$ cat config.mk
export PLATFORM = asap7
export DESIGN_NAME = alu_issue_queue
export DESIGN_NICKNAME = d
export VERILOG_FILES = /design/src/rtl/alu_pkg.sv /design/src/rtl/sync_fifo.sv /design/src/rtl/alu_issue_queue.sv
export SDC_FILE = /design/constraint.sdc
export NUM_CORES = 1
export LEC_CHECK = 0
export BUFFER_PORTS_ARGS = -buffer_cell BUFx2_ASAP7_75t_R
export CAP_MARGIN = 20
export CORE_UTILIZATION = 64
export CORNER = BC
export DETAILED_ROUTE_END_ITERATION = 8
export GPL_TIMING_DRIVEN = 0
export PLACE_DENSITY = 0.95
export SLEW_MARGIN = 0
export SYNTH_ARGS = -nofsm -noshare
export SYNTH_HDL_FRONTEND = slang
export SYNTH_SLANG_ARGS = --single-unit
$ cat constraint.sdc
# times in ps, capacitances in fF
create_clock -name clk -period 420 [get_ports clk]
set_clock_uncertainty 15 [all_clocks]
set_input_delay 84 -clock clk [delete_from_list [all_inputs] [get_ports clk]]
set_output_delay 84 -clock clk [all_outputs]
set_load 2 [all_outputs]
$ cat src/rtl/alu_pkg.sv
// rtl/alu_pkg.sv - shared ALU widths, opcode encoding and legality helper
package alu_pkg;

  localparam int DATA_W   = 8;
  localparam int OPCODE_W = 4;

  typedef enum logic [OPCODE_W-1:0] {
    OP_ADD = 4'd0,
    OP_SUB = 4'd1,
    OP_AND = 4'd2,
    OP_OR  = 4'd3,
    OP_XOR = 4'd4,
    OP_SHL = 4'd5,
    OP_SHR = 4'd6,
    OP_CMP = 4'd7
  } opcode_t;

  function automatic logic is_legal_opcode(input logic [OPCODE_W-1:0] op);
    return op <= OP_CMP;
  endfunction

endpackage

$ cat src/rtl/sync_fifo.sv
// rtl/sync_fifo.sv - synchronous FIFO storage and pointers, no write-to-read bypass
module sync_fifo #(
  parameter int WIDTH = 8,
  parameter int DEPTH = 4
) (
  input  logic                   clk,
  input  logic                   rst,
  input  logic                   push,
  input  logic                   pop,
  input  logic [WIDTH-1:0]       wdata,
  output logic [WIDTH-1:0]       rdata,
  output logic [$clog2(DEPTH):0] level,
  output logic                   full,
  output logic                   empty
);

  localparam int AW = $clog2(DEPTH);
  localparam int LW = AW + 1;

  logic [WIDTH-1:0] mem_q [DEPTH];
  logic [AW-1:0]    wr_ptr_q, wr_ptr_d;
  logic [AW-1:0]    rd_ptr_q, rd_ptr_d;
  logic [LW-1:0]    level_q, level_d;
  logic             do_push, do_pop;

  assign full    = (level_q == LW'(DEPTH));
  assign empty   = (level_q == '0);
  assign do_push = push && !full;
  assign do_pop  = pop && !empty;
  assign level   = level_q;
  // Head is read from storage only, so a word written this edge is never visible until the next.
  assign rdata   = mem_q[rd_ptr_q];

  always_comb begin
    wr_ptr_d = wr_ptr_q;
    rd_ptr_d = rd_ptr_q;
    level_d  = level_q;
    if (do_push) wr_ptr_d = wr_ptr_q + 1'b1;
    if (do_pop)  rd_ptr_d = rd_ptr_q + 1'b1;
    case ({do_push, do_pop})
      2'b10:   level_d = level_q + 1'b1;
      2'b01:   level_d = level_q - 1'b1;
      default: level_d = level_q;
    endcase
  end

  always_ff @(posedge clk) begin
    if (rst) begin
      wr_ptr_q <= '0;
      rd_ptr_q <= '0;
      level_q  <= '0;
    end else begin
      wr_ptr_q <= wr_ptr_d;
      rd_ptr_q <= rd_ptr_d;
      level_q  <= level_d;
    end
  end

  always_ff @(posedge clk) begin
    if (do_push) mem_q[wr_ptr_q] <= wdata;
  end

endmodule

$ cat src/rtl/alu_issue_queue.sv
// rtl/alu_issue_queue.sv - command queue with opcode filter, registered ALU issue stage and drop counter
module alu_issue_queue
  import alu_pkg::*;
#(
  parameter int DEPTH = 4
) (
  input  logic                   clk,
  input  logic                   rst,
  input  logic                   in_valid,
  output logic                   in_ready,
  input  logic [DATA_W-1:0]      in_a,
  input  logic [DATA_W-1:0]      in_b,
  input  logic [OPCODE_W-1:0]    in_opcode,
  input  logic                   alu_stall,
  output logic [DATA_W-1:0]      alu_a,
  output logic [DATA_W-1:0]      alu_b,
  output logic [OPCODE_W-1:0]    alu_opcode,
  output logic                   alu_issue,
  output logic                   drop_pulse,
  output logic [7:0]             drop_count,
  output logic [$clog2(DEPTH):0] level
);

  localparam int ENTRY_W = 2 * DATA_W + OPCODE_W;

  logic               accept, legal, fifo_push, fifo_pop;
  logic [ENTRY_W-1:0] fifo_rdata;
  logic               fifo_full, fifo_empty;

  logic [DATA_W-1:0]   alu_a_q, alu_a_d, alu_b_q, alu_b_d;
  logic [OPCODE_W-1:0] alu_op_q, alu_op_d;
  logic                issue_q, issue_d;
  logic                drop_pulse_q, drop_pulse_d;
  logic [7:0]          drop_count_q, drop_count_d;

  // in_ready depends on registered occupancy only; a pop never frees a slot in the same cycle.
  assign in_ready  = !fifo_full;
  assign accept    = in_valid && in_ready;
  assign legal     = is_legal_opcode(in_opcode);
  assign fifo_push = accept && legal;
  assign fifo_pop  = !alu_stall && !fifo_empty;

  sync_fifo #(
    .WIDTH (ENTRY_W),
    .DEPTH (DEPTH)
  ) u_fifo (
    .clk   (clk),
    .rst   (rst),
    .push  (fifo_push),
    .pop   (fifo_pop),
    .wdata ({in_a, in_b, in_opcode}),
    .rdata (fifo_rdata),
    .level (level),
    .full  (fifo_full),
    .empty (fifo_empty)
  );

  always_comb begin
    alu_a_d      = alu_a_q;
    alu_b_d      = alu_b_q;
    alu_op_d     = alu_op_q;
    issue_d      = issue_q;
    drop_pulse_d = accept && !legal;
    drop_count_d = drop_count_q;
    if (!alu_stall) begin
      issue_d = fifo_pop;
      if (fifo_pop) {alu_a_d, alu_b_d, alu_op_d} = fifo_rdata;
    end
    if (drop_pulse_d && drop_count_q != 8'hFF) drop_count_d = drop_count_q + 8'd1;
  end

  always_ff @(posedge clk) begin
    if (rst) begin
      alu_a_q      <= '0;
      alu_b_q      <= '0;
      alu_op_q     <= '0;
      issue_q      <= 1'b0;
      drop_pulse_q <= 1'b0;
      drop_count_q <= '0;
    end else begin
      alu_a_q      <= alu_a_d;
      alu_b_q      <= alu_b_d;
      alu_op_q     <= alu_op_d;
      issue_q      <= issue_d;
      drop_pulse_q <= drop_pulse_d;
      drop_count_q <= drop_count_d;
    end
  end

  assign alu_a      = alu_a_q;
  assign alu_b      = alu_b_q;
  assign alu_opcode = alu_op_q;
  assign alu_issue  = issue_q;
  assign drop_pulse = drop_pulse_q;
  assign drop_count = drop_count_q;

endmodule

== Word-level counts from Yosys, hierarchy flattened ==
Memories as Yosys holds them, arrays and structs flattened. A register that Yosys moved wholly into a read port is not among the register bits.
Cells that the tools add are included.

* Bits in registers: 17
* Bits in writable memories: 80
* Input port bits: 24
* Output and inout port bits: 34
* Logic and storage cells: 35
* Memories kept: 1

* Add/subtract/negate cells: 5
* Magnitude comparators: 1
* Equality and inequality tests: 4
* Multiplexer cells: 3
* Bitwise operators: 1
* Reductions and logical operators: 14

{| class="wikitable"
|+ Memory list
! memory !! words !! bits a word !! read ports !! clocked after memory_dff !! wr ports !! line !! text
|-
| u_fifo.mem_q || 4 || 20 || 1 || 1 || 1 || sync_fifo.sv:20 || <nowiki>logic [WIDTH-1:0] mem_q [DEPTH];</nowiki>
|}

{| class="wikitable"
|+ Operator list
! cell !! number
|-
| $add A8 B1 Y8 const B || 1
|-
| $ne A8 B8 Y1 const B || 1
|-
| $logic_and A1 B1 Y1 || 7
|-
| $pmux W3 S2 || 1
|-
| $add A2 B1 Y2 const B || 2
|-
| $le A4 B3 Y1 const B || 1
|-
| $logic_not A1 Y1 || 4
|-
| $add A3 B1 Y3 const B || 1
|-
| $eq A3 B3 Y1 const B || 1
|-
| $logic_not A3 Y1 || 1
|-
| $sub A3 B1 Y3 const B || 1
|-
| $eq A2 B1 Y1 const B || 1
|-
| $eq A2 B2 Y1 const B || 1
|-
| $mux W1 || 2
|-
| $reduce_and A2 Y1 || 1
|-
| $reduce_bool A2 Y1 || 1
|-
| $not A1 Y1 || 1
|}

== Logic depth before layout (Yosys ltp) ==
Gate-level depths: netlist of the first run.

* Depth in word-level cells: 7
* Depth in mapped cells: 7
* Gate-level depth less buffers: 4

== Modules after synthesis ==
A second synthesis of the first run with hierarchy kept.

* Cells, all modules: 646
* Area, all modules: 79.826 sq um

{| class="wikitable"
|+ By module, submodules not included
! module !! instances !! cells each !! area each (sq um) !! sequential area each (sq um)
|-
| sync_fifo || 1 || 494 || 60.944 || 25.952
|-
| alu_issue_queue || 1 || 152 || 18.881 || 8.748
|}

== Worst setup path after synthesis of the first run ==
No wires, ideal clock.

* Path kind: input to register
* From: input port in_opcode[3]
* To: register u_fifo.level_q[0] (netlist: u_fifo.level[0])
* Setup time: 15.1 ps
* Arrival time: 183.0 ps
* Required time: 389.9 ps
* Setup slack: 207.0 ps
* Stages on the path: 6
* Path buffers: 2
* Path through: INVx1 -> OA211x2 -> BUFx6f -> BUFx3 -> AOI21x1 -> OA21x2

* Word-level cells in the longest chain between the ends: 5
* Elaborated cells between the ends (all ways): 7
* Those cells by class: 1 x order compare; 2 x eq/ne; 1 x mux; 3 x reduce/logical

{| class="wikitable"
|+ Ends and longest elaborated chain
! element !! line !! text
|-
| start: declaration || alu_issue_queue.sv:13 || <nowiki>input logic [OPCODE_W-1:0] in_opcode,</nowiki>
|-
| $le A4 B3 Y1 (*) || alu_pkg.sv:19 || <nowiki>return op <= OP_CMP;</nowiki>
|-
| $logic_and A1 B1 Y1 (*) || alu_issue_queue.sv:40 || <nowiki>assign fifo_push = accept && legal;</nowiki>
|-
| $logic_and A1 B1 Y1 (*) || sync_fifo.sv:28 || <nowiki>assign do_push = push && !full;</nowiki>
|-
| $eq A2 B1 Y1 / $eq A2 B2 Y1 (equally long branches) || sync_fifo.sv:40 || <nowiki>case ({do_push, do_pop})</nowiki>
|-
| $pmux W3 S2 / $reduce_bool A2 Y1 (equally long branches) || -- ||
|-
| end signal: assignment || sync_fifo.sv:55 || <nowiki>level_q <= level_d;</nowiki>
|-
| end: declaration || sync_fifo.sv:23 || <nowiki>logic [LW-1:0] level_q, level_d;</nowiki>
|}

Mark *: on every way between the ends. The rest lies on a longest branch, timed or not.
A chain may end at the register's enable or synchronous reset.

== Final worst setup path of the first run ==
* From: register u_fifo.level_q[0] (netlist: u_fifo.level[0])
* To: output port in_ready

* Word-level cells in the longest chain between the ends: 2

{| class="wikitable"
|+ Ends and longest elaborated chain
! element !! line !! text
|-
| $eq A3 B3 Y1 || sync_fifo.sv:26 || <nowiki>assign full = (level_q == LW'(DEPTH));</nowiki>
|-
| $logic_not A1 Y1 || alu_issue_queue.sv:37 || <nowiki>assign in_ready = !fifo_full;</nowiki>
|-
| end: declaration || alu_issue_queue.sv:10 || <nowiki>output logic in_ready,</nowiki>
|}

Every way passes these cells.

==> run summary, run 1 <==
Nets: 706
CTS tree: built
register area share after synthesis: 43.5%
Worst Setup EP: in_ready
Primary FF master, synth: DFFHQNx1
fin area: 91.2 sq um
r2r worst-path depth: 6
CP Launch Point: u_fifo.level[0]
share of post-route cells with drive strength above 1: 34.5%
Fillers: 548
Skew-Pair Late Insertion Delay: 62 ps
endpoints failing hold: 0
mean post-synth cell area: 0.129 sq um
fin. max-slew vios: 0
Post-CTS Resized: 0
placed standard-cell area: 84.9 sq um
max_cap viols: 0
reg2reg end: u_fifo.mem_q[1][15]
Die X: 13.1 um
clock tree sinks: 117
Finish-stage setup viols: 0
wire length of the first global-routing pass: 2.66 mm
RSZ-0062 raised after global routing: no
Syn Nets: 631
fmax: 3700 MHz
vias in the first global route: 5389
# DRC: 0
GRT Total Usage: 12.6%
First-pass DRT Iterations: 4
CP Capture Type: primary output
Num CTS Buffers: 17
CP startpoint kind: flip-flop
antenna cells: 0
DP HPWL: 1.18 mm
min-delay worst type: input port to flip-flop
CP Class: flip-flop to primary output
Starting Density: 65.9%
Synth area leader: DFFHQNx1
Slew HR: 84.4%
I/O pin cnt: 58
die area: 171 sq um
most frequent cell after synthesis: DFFHQNx1
DIE HEIGHT: 13.1 um
Mapped Area: 78.5 sq um
R2R Setup Slk: 213 ps
routed len/inst: 2.18 um
PD cells: 16600 nW/um^2
RePlAce Congestion: 0.576
FFs w/ async S/R, synth: 0%
CTS root buffer: BUFx4
Tmin final: 270 ps
routed wire length: 1.69 mm
Post CTS Setup Buffer Count: 0
Synth area leaders: DFFHQNx1 43%, AOI21x1 12%, AO21x1 10%
Clock H-tree levels: 4
maximum buffer depth of the clock tree: 2
Synth Instances: 607
Pleak: 56.9 nW
Remaining Overflow, GRT: 0
sum of negative setup slack: 0 ps
port bufs: 56
most instantiated cells after synthesis: 117 x DFFHQNx1, 93 x AO21x1, 81 x INVx1
Area Overhead vs Synth: 16.2%
Rows: 40
worst-path maximum fanout: 6
Final period util: 64.4%
status: finished clean
largest net degree at the start of global routing: 17
Hold Crit Depth: 2
Yosys cell types: 26
count of state elements after synthesis: 117
VDD IR max: 0.00947 V
Worst Path Required: 321 ps
Hold Buf Count CTS: 0
slew at the pin closest to its max-slew limit: 50.0 ps
Synth top area share: 43.5%
DR iter-0 viols: 122
Syn. warnings: 1
R2R Path Start: u_fifo.wr_ptr_q[0]
Vias/cell: 7.47
worst endpoint data arrival time: 172 ps
Via Count: 5792
Multi-input gate area: 36.8 sq um
Core Area: 119 sq um
Seq. cell area: 34.1 sq um
clock-pin slew on the worst setup and hold paths: 10 ps
DRT antenna net count: 0
[logic make-up (layout without fill, tap and decap cells)]
logic type / after synthesis / count (layout) / share of synthesized area, %
xor+xnor: 2 / 2 / 0.427
flops: 117 / 117 / 43.5
simple gates: 106 / 106 / 12.0
buf+inv: 129 / 217 / 9.66
compound gates: 253 / 253 / 34.4
[critical path, cell delays in order (launching register included)]
cell	delay (ps)
DFFHQNx1	54
AND2x2	30
NAND2x1	9
BUFx2	16
[per-layer routing]
metal	up-vias	global-route usage (%)	part of all wire, %	wire length [um]
M7	-	0	0.12	2
M6	4	0	0	0
M5	5	3.29	2.8	48
M4	68	3.98	13	216
M3	456	26.4	51	865
M2	3062	27.7	33	558
M1	2197	-	-	-
[worst min-delay path by stage]
stage	endpoint	start	slack [ps]
floorplan	u_fifo.mem_q[2][3]	u_fifo.mem_q[2][3]	21
global placement	u_fifo.mem_q[2][3]	u_fifo.mem_q[2][3]	22
detailed placement	u_fifo.mem_q[2][3]	u_fifo.mem_q[2][3]	22
CTS	drop_count[7]	rst	22
global route	drop_count[7]	rst	20
finish	drop_count[7]	rst	23
[cell type report]
cell class,count,share of cell area [%]
clock inverter,2,0.160
clock buffer,30,6.76
multi-input combinational,361,40.3
tap,80,2.56
timing repair buffer,56,4.48
buffer,47,4.37
sequential,117,37.4
inverter,82,3.95
[through the flow]
stage	total power (W)	instances	utilization, %	hold slack (ps)	setup slack, ps
floorplan	0.000879	607	-	20.8	207
global placement	0.000915	743	71.3	22.1	178
detailed placement	0.000925	743	71.3	22.1	176
CTS	0.00151	775	76.6	22.1	150
global route	0.00154	775	76.6	20.2	145
finish	0.00151	775	76.6	22.6	150
[state kept, by name (all words and copies together) (netlist names)]
name             count
alu_b                8
u_fifo.wr_ptr_q      2
alu_issue            1
alu_a                8
u_fifo.level         3
drop_count           8
u_fifo.mem_q        80
drop_pulse           1
alu_opcode           4
u_fifo.rd_ptr_q      2
[cell usage in the layout, fill, tap and decap left out]
| cell type | count |
|---|---|
| NAND2x2 | 1 |
| NOR2x1 | 10 |
| OR2x2 | 1 |
| BUFx3 | 15 |
| BUFx6f | 2 |
| OAI21x1 | 4 |
| DFFHQNx1 | 117 |
| AND3x1 | 4 |
| OA211x2 | 54 |
| XNOR2x1 | 1 |
| AND2x2 | 25 |
| XNOR2x2 | 1 |
| AOI211x1 | 2 |
| AOI21x1 | 78 |
| AO21x1 | 93 |
| BUFx10 | 16 |
| AO211x2 | 1 |
| BUFx2 | 89 |
| AND4x1 | 1 |
| BUFx4 | 1 |
| OA21x2 | 19 |
| BUFx24 | 2 |
| OR3x1 | 15 |
| INVx2 | 1 |
| INVx1 | 81 |
| AO31x2 | 2 |
| BUFx12f | 1 |
| OR4x1 | 6 |
| BUFx12 | 7 |
| INVx3 | 2 |
| NAND2x1 | 43 |
[report_power, final]
group	switching (W)	internal, W	total (W)
Sequential	0.0000700	0.000566	0.000636
Clock	0.000180	0.000414	0.000593
Combinational	0.000130	0.000151	0.000280
Power figures use the tool's default switching activity.
==> inputs of run 2 (changes only) <==
CORE_UTILIZATION = 59   (was 64)
PLACE_DENSITY = 0.93   (was 0.95)
clock period = 270 ps   (was 420 ps; I/O delays follow)
==> run summary, run 2 (same netlist as run 1, synthesis figures left out) <==
status: finished clean
antenna cells: 0
placed standard-cell area: 85.0 sq um
R2R Setup Slk: 61 ps
PD cells: 23900 nW/um^2
# DRC: 0
CTS root buffer: BUFx4
Final period util: 89.0%
RePlAce Congestion: 0.583
Top reg by flops: u_fifo.mem_q
Fillers: 610
I/O pin cnt: 58
DR iter-0 viols: 98
Via Count: 5856
routed wire length: 1.74 mm
clock-pin slew on the worst setup and hold paths: 10 ps
M3 global-route usage: 25.7%
wire length of the first global-routing pass: 2.72 mm
Tmin final: 240 ps
gr busiest metal: M3
max_cap viols: 0
Finish-stage setup viols: 0
Crit path largest cell delay: 53 ps
Largest register FFs: 80
length of routed wiring on M2: 547 um
CP cell instances: AND2x2, NAND2x1, BUFx2
Remaining Overflow, GRT: 0
Starting Density: 60.1%
hold slack: 6.37 ps
Area Overhead vs Synth: 16.7%
DIE HEIGHT: 13.5 um
utilization after layout: 70.2%
crit path buf inv count: 1
die area: 183 sq um
endpoints failing hold: 0
First-pass DRT Iterations: 4
DRT antenna net count: 0
dominant delay contributor by cell family on the critical path: flip-flops
CTS tree: built
M4 Use GR: 4.31%
Skew-Pair Late Insertion Delay: 62 ps
Nets: 727
port bufs: 56
Die X: 13.5 um
M3 WL: 890 um
Pleak: 56.4 nW
DP HPWL: 1.19 mm
VDD IR max: 0.00858 V
Slowest-stage cell, CP: DFFHQNx1
R2R Path Start: u_fifo.wr_ptr_q[0]
CP Class: flip-flop to primary output
most common cell after layout, fill and taps aside: DFFHQNx1
CP startpoint kind: flip-flop
RSZ-0062 raised after global routing: no
maximum buffer depth of the clock tree: 2
worst-path maximum fanout: 6
Post-CTS Resized: 0
worst endpoint data arrival time: 171 ps
Clock H-tree levels: 4
min-delay worst type: input port to flip-flop
Num CTS Buffers: 17
Worst Path Required: 201 ps
GRT Total Usage: 12.2%
fin. max-slew vios: 0
fmax: 4160 MHz
CP Launch Point: u_fifo.level[0]
commonest cells after routing, fill and taps aside: 117 x DFFHQNx1, 110 x BUFx2, 93 x AO21x1
Rows: 42
largest net degree at the start of global routing: 17
Vias/cell: 7.34
sum of negative setup slack: 0 ps
GRT M2 Usage: 25.6%
slew at the pin closest to its max-slew limit: 52.0 ps
Routed M4 length: 245 um
hold path startpoint: in_b[4]
clock tree sinks: 117
Core Area: 130 sq um
Slew HR: 83.7%
share of post-route cells with drive strength above 1: 36.3%
CP Capture Type: primary output
vias in the first global route: 5499
routed len/inst: 2.18 um
fin area: 91.5 sq um
## run 2: cell types whose count changed in the layout (fill, tap and decap cells not counted)
cell and change:
BUFx4f +5, BUFx2 +21, INVx3 -1, BUFx24 -2, BUFx12 -4
## run 2: stage by stage
stage | total power (W) | setup WS, ps | instances
finish | 0.00219 | 29.8 | 798
global placement | 0.00143 | 60.5 | 747
floorplan | 0.00137 | 80.7 | 607
CTS | 0.00218 | 30.1 | 797
global route | 0.00224 | 24.6 | 798
detailed placement | 0.00144 | 58.8 | 747
## run 2: path summary, 6_finish.rpt
| check | endpoint | depth (start not counted) |
|---|---|---|
| min | u_fifo.mem_q[0][8] | 3 |
| max reg2reg | u_fifo.mem_q[1][11] | 6 |
| max | in_ready | 3 |
| min reg2reg | u_fifo.mem_q[3][3] | 1 |
## run 2: what timing repair did
item	in CTS	in global routing
endpoints found under the hold margin	78	1
hold buffers	20	1
setup buffers	0	0
## run 2: routing by layer
| metal | up-vias | part of all wire, % |
|---|---|---|
| M2 | 3072 | 32 |
| M4 | 65 | 14 |
| M6 | 0 | 0 |
| M5 | 0 | 3.0 |
| M3 | 483 | 51 |
| M7 | - | 0 |
| M1 | 2236 | - |
## run 2: cell type report
| cell class | instances | area (sq um) | share of cell area, % |
|---|---|---|---|
| Multi-Input combinational cell | 361 | 36.8 | 40.2 |
| Clock inverter | 1 | 0.0729 | 0.0796 |
| Buffer | 47 | 3.98 | 4.35 |
| Timing Repair Buffer | 77 | 5.61 | 6.13 |
| Inverter | 82 | 3.60 | 3.93 |
| Tap cell | 84 | 2.45 | 2.68 |
| Sequential cell | 117 | 34.1 | 37.3 |
| Clock buffer | 29 | 4.94 | 5.40 |
## run 2: power breakdown
group	total [W]	internal, W	switching [W]
combinational	0.000443	0.000239	0.000204
clock	0.000753	0.000489	0.000264
sequential	0.000990	0.000881	0.000109
## run 2: worst reg2reg max path: stages (launching register included)
cell and delay [ps]:
DFFHQNx1 52, INVx1 14, AND2x2 18, BUFx2 29, BUFx2 40, AOI21x1 16
AO21x1 13
==> inputs of run 3 (changes only) <==
==> constraint.sdc (replaced) <==
# times in ps, capacitances in fF
create_clock -name clk -period 270 [get_ports clk]
set_clock_uncertainty 15 [all_clocks]
set_input_delay 27 -clock clk [delete_from_list [all_inputs] [get_ports clk]]
set_output_delay 27 -clock clk [all_outputs]
set_load 2 [all_outputs]
==> run summary, run 3 (same netlist as run 1, synthesis figures left out) <==
I/O pin cnt: 58
largest net degree at the start of global routing: 17
Remaining Overflow, GRT: 0
DP HPWL: 1.19 mm
DIE HEIGHT: 13.5 um
Clock H-tree levels: 4
GRT Total Usage: 13.0%
CTS tree: built
commonest cells after routing, fill and taps aside: 176 x BUFx2, 117 x DFFHQNx1, 93 x AO21x1
fin. max-slew vios: 0
hold slack: 2.07 ps
First-pass DRT Iterations: 4
M3 WL: 953 um
CP Capture Type: flip-flop
die area: 183 sq um
maximum buffer depth of the clock tree: 2
port bufs: 56
Fillers: 552
Post CTS Setup Buffer Count: 0
Num CTS Buffers: 17
Rows: 42
logic gate share of total power: 22.1%
fmax: 4560 MHz
Via Count: 6209
Final period util: 81.2%
# DRC: 0
CP Class: flip-flop to flip-flop
PD cells: 23300 nW/um^2
worst-path maximum fanout: 10
DRT antenna net count: 0
RePlAce Congestion: 0.583
Seq pwr share: 44.2%
Pleak: 59.6 nW
Nets: 793
Vias/cell: 7.19
CP startpoint kind: flip-flop
max_cap viols: 0
share of post-route cells with drive strength above 1: 41.7%
total power: 0.00224 W
Routed M4 length: 260 um
slew at the pin closest to its max-slew limit: 52.3 ps
Slew HR: 83.7%
sum of negative setup slack: 0 ps
Worst Path Required: 308 ps
RSZ-0062 raised after global routing: no
fin area: 96.3 sq um
Skew-Pair Late Insertion Delay: 64 ps
endpoints failing hold: 0
placed standard-cell area: 85.0 sq um
pre-CTS setup slack: 62.6 ps
wire length of the first global-routing pass: 2.92 mm
Multi-input gate area: 36.8 sq um
Top reg by flops: u_fifo.mem_q
final worst slack: 50.7 ps
worst endpoint data arrival time: 258 ps
DR iter-0 viols: 122
switching share of power: 26.6%
routed wire length: 1.86 mm
Internal: 0.00165 W
clock network fraction of total power: 33.7%
status: finished clean
vias in the first global route: 5946
CTS root buffer: BUFx4
VDD IR max: 0.00866 V
Largest register FFs: 80
clock tree sinks: 117
min-delay worst type: input port to flip-flop
Seq. cell area: 34.1 sq um
most common cell after layout, fill and taps aside: BUFx2
routed len/inst: 2.15 um
antenna cells: 0
Core Area: 130 sq um
Area Overhead vs Synth: 22.8%
clock-pin slew on the worst setup and hold paths: 10 ps
Tmin final: 219 ps
Die X: 13.5 um
Starting Density: 60.1%
Finish-stage setup viols: 0
Switching Power: 0.000596 W
length of routed wiring on M2: 568 um
run 3: power groups by stage:
| stage | logic [W] | registers [W] | clock network, W |
|---|---|---|---|
| floorplan | 0.000370 | 0.000998 | 0 |
| global placement | 0.000422 | 0.00100 | 0 |
| detailed placement | 0.000431 | 0.00101 | 0 |
| CTS | 0.000486 | 0.000990 | 0.000752 |
| global route | 0.000516 | 0.000998 | 0.000778 |
| finish | 0.000495 | 0.000991 | 0.000755 |
run 3: worst paths after layout:
path | from | end | slack [ps] | cells after the start
setup / recovery | u_fifo.wr_ptr_q[0] | u_fifo.mem_q[1][9] | 51 | 7
hold / removal | in_a[4] | u_fifo.mem_q[3][16] | 2 | 5
setup reg to reg | u_fifo.wr_ptr_q[0] | u_fifo.mem_q[1][9] | 51 | 7
hold reg to reg | u_fifo.mem_q[3][3] | u_fifo.mem_q[3][3] | 23 | 1
run 3: routing by layer:
| metal | part of all wire (%) | vias to the layer above | track usage (%) |
|---|---|---|---|
| M7 | 0 | - | 0 |
| M6 | 0 | 0 | 0 |
| M5 | 3.9 | 0 | 4.27 |
| M4 | 14 | 91 | 4.92 |
| M3 | 51 | 509 | 27.6 |
| M2 | 31 | 3241 | 26.5 |
| M1 | - | 2368 | - |
run 3: worst max-delay path: stages (launching register included):
cell and delay (ps):
DFFHQNx1 52, INVx1 13, AND2x2 18, BUFx2 29
BUFx2 38, AOI21x1 14, AO21x1 13, BUFx2 13
run 3: through the flow:
step           util (%)  instances
2_1_floorplan         -        607
3_3_place_gp       65.2        747
3_5_place_dp       65.2        747
4_1_cts            73.8        863
5_1_grt            73.9        864
6_report           73.9        864
run 3: final cells by class:
cell class | instances | area share, %
multi-input combinational | 361 | 38.2
sequential | 117 | 35.4
timing repair buffer | 143 | 10.8
clock buffer | 29 | 5.13
buffer | 47 | 4.13
inverter | 82 | 3.74
tap | 84 | 2.54
clock inverter | 1 | 0.0757
run 3: repair_timing:
action                                 in CTS  in global routing
hold buffers                               86                  1
endpoints found under the hold margin      85                  1
resized for setup                           0                  0
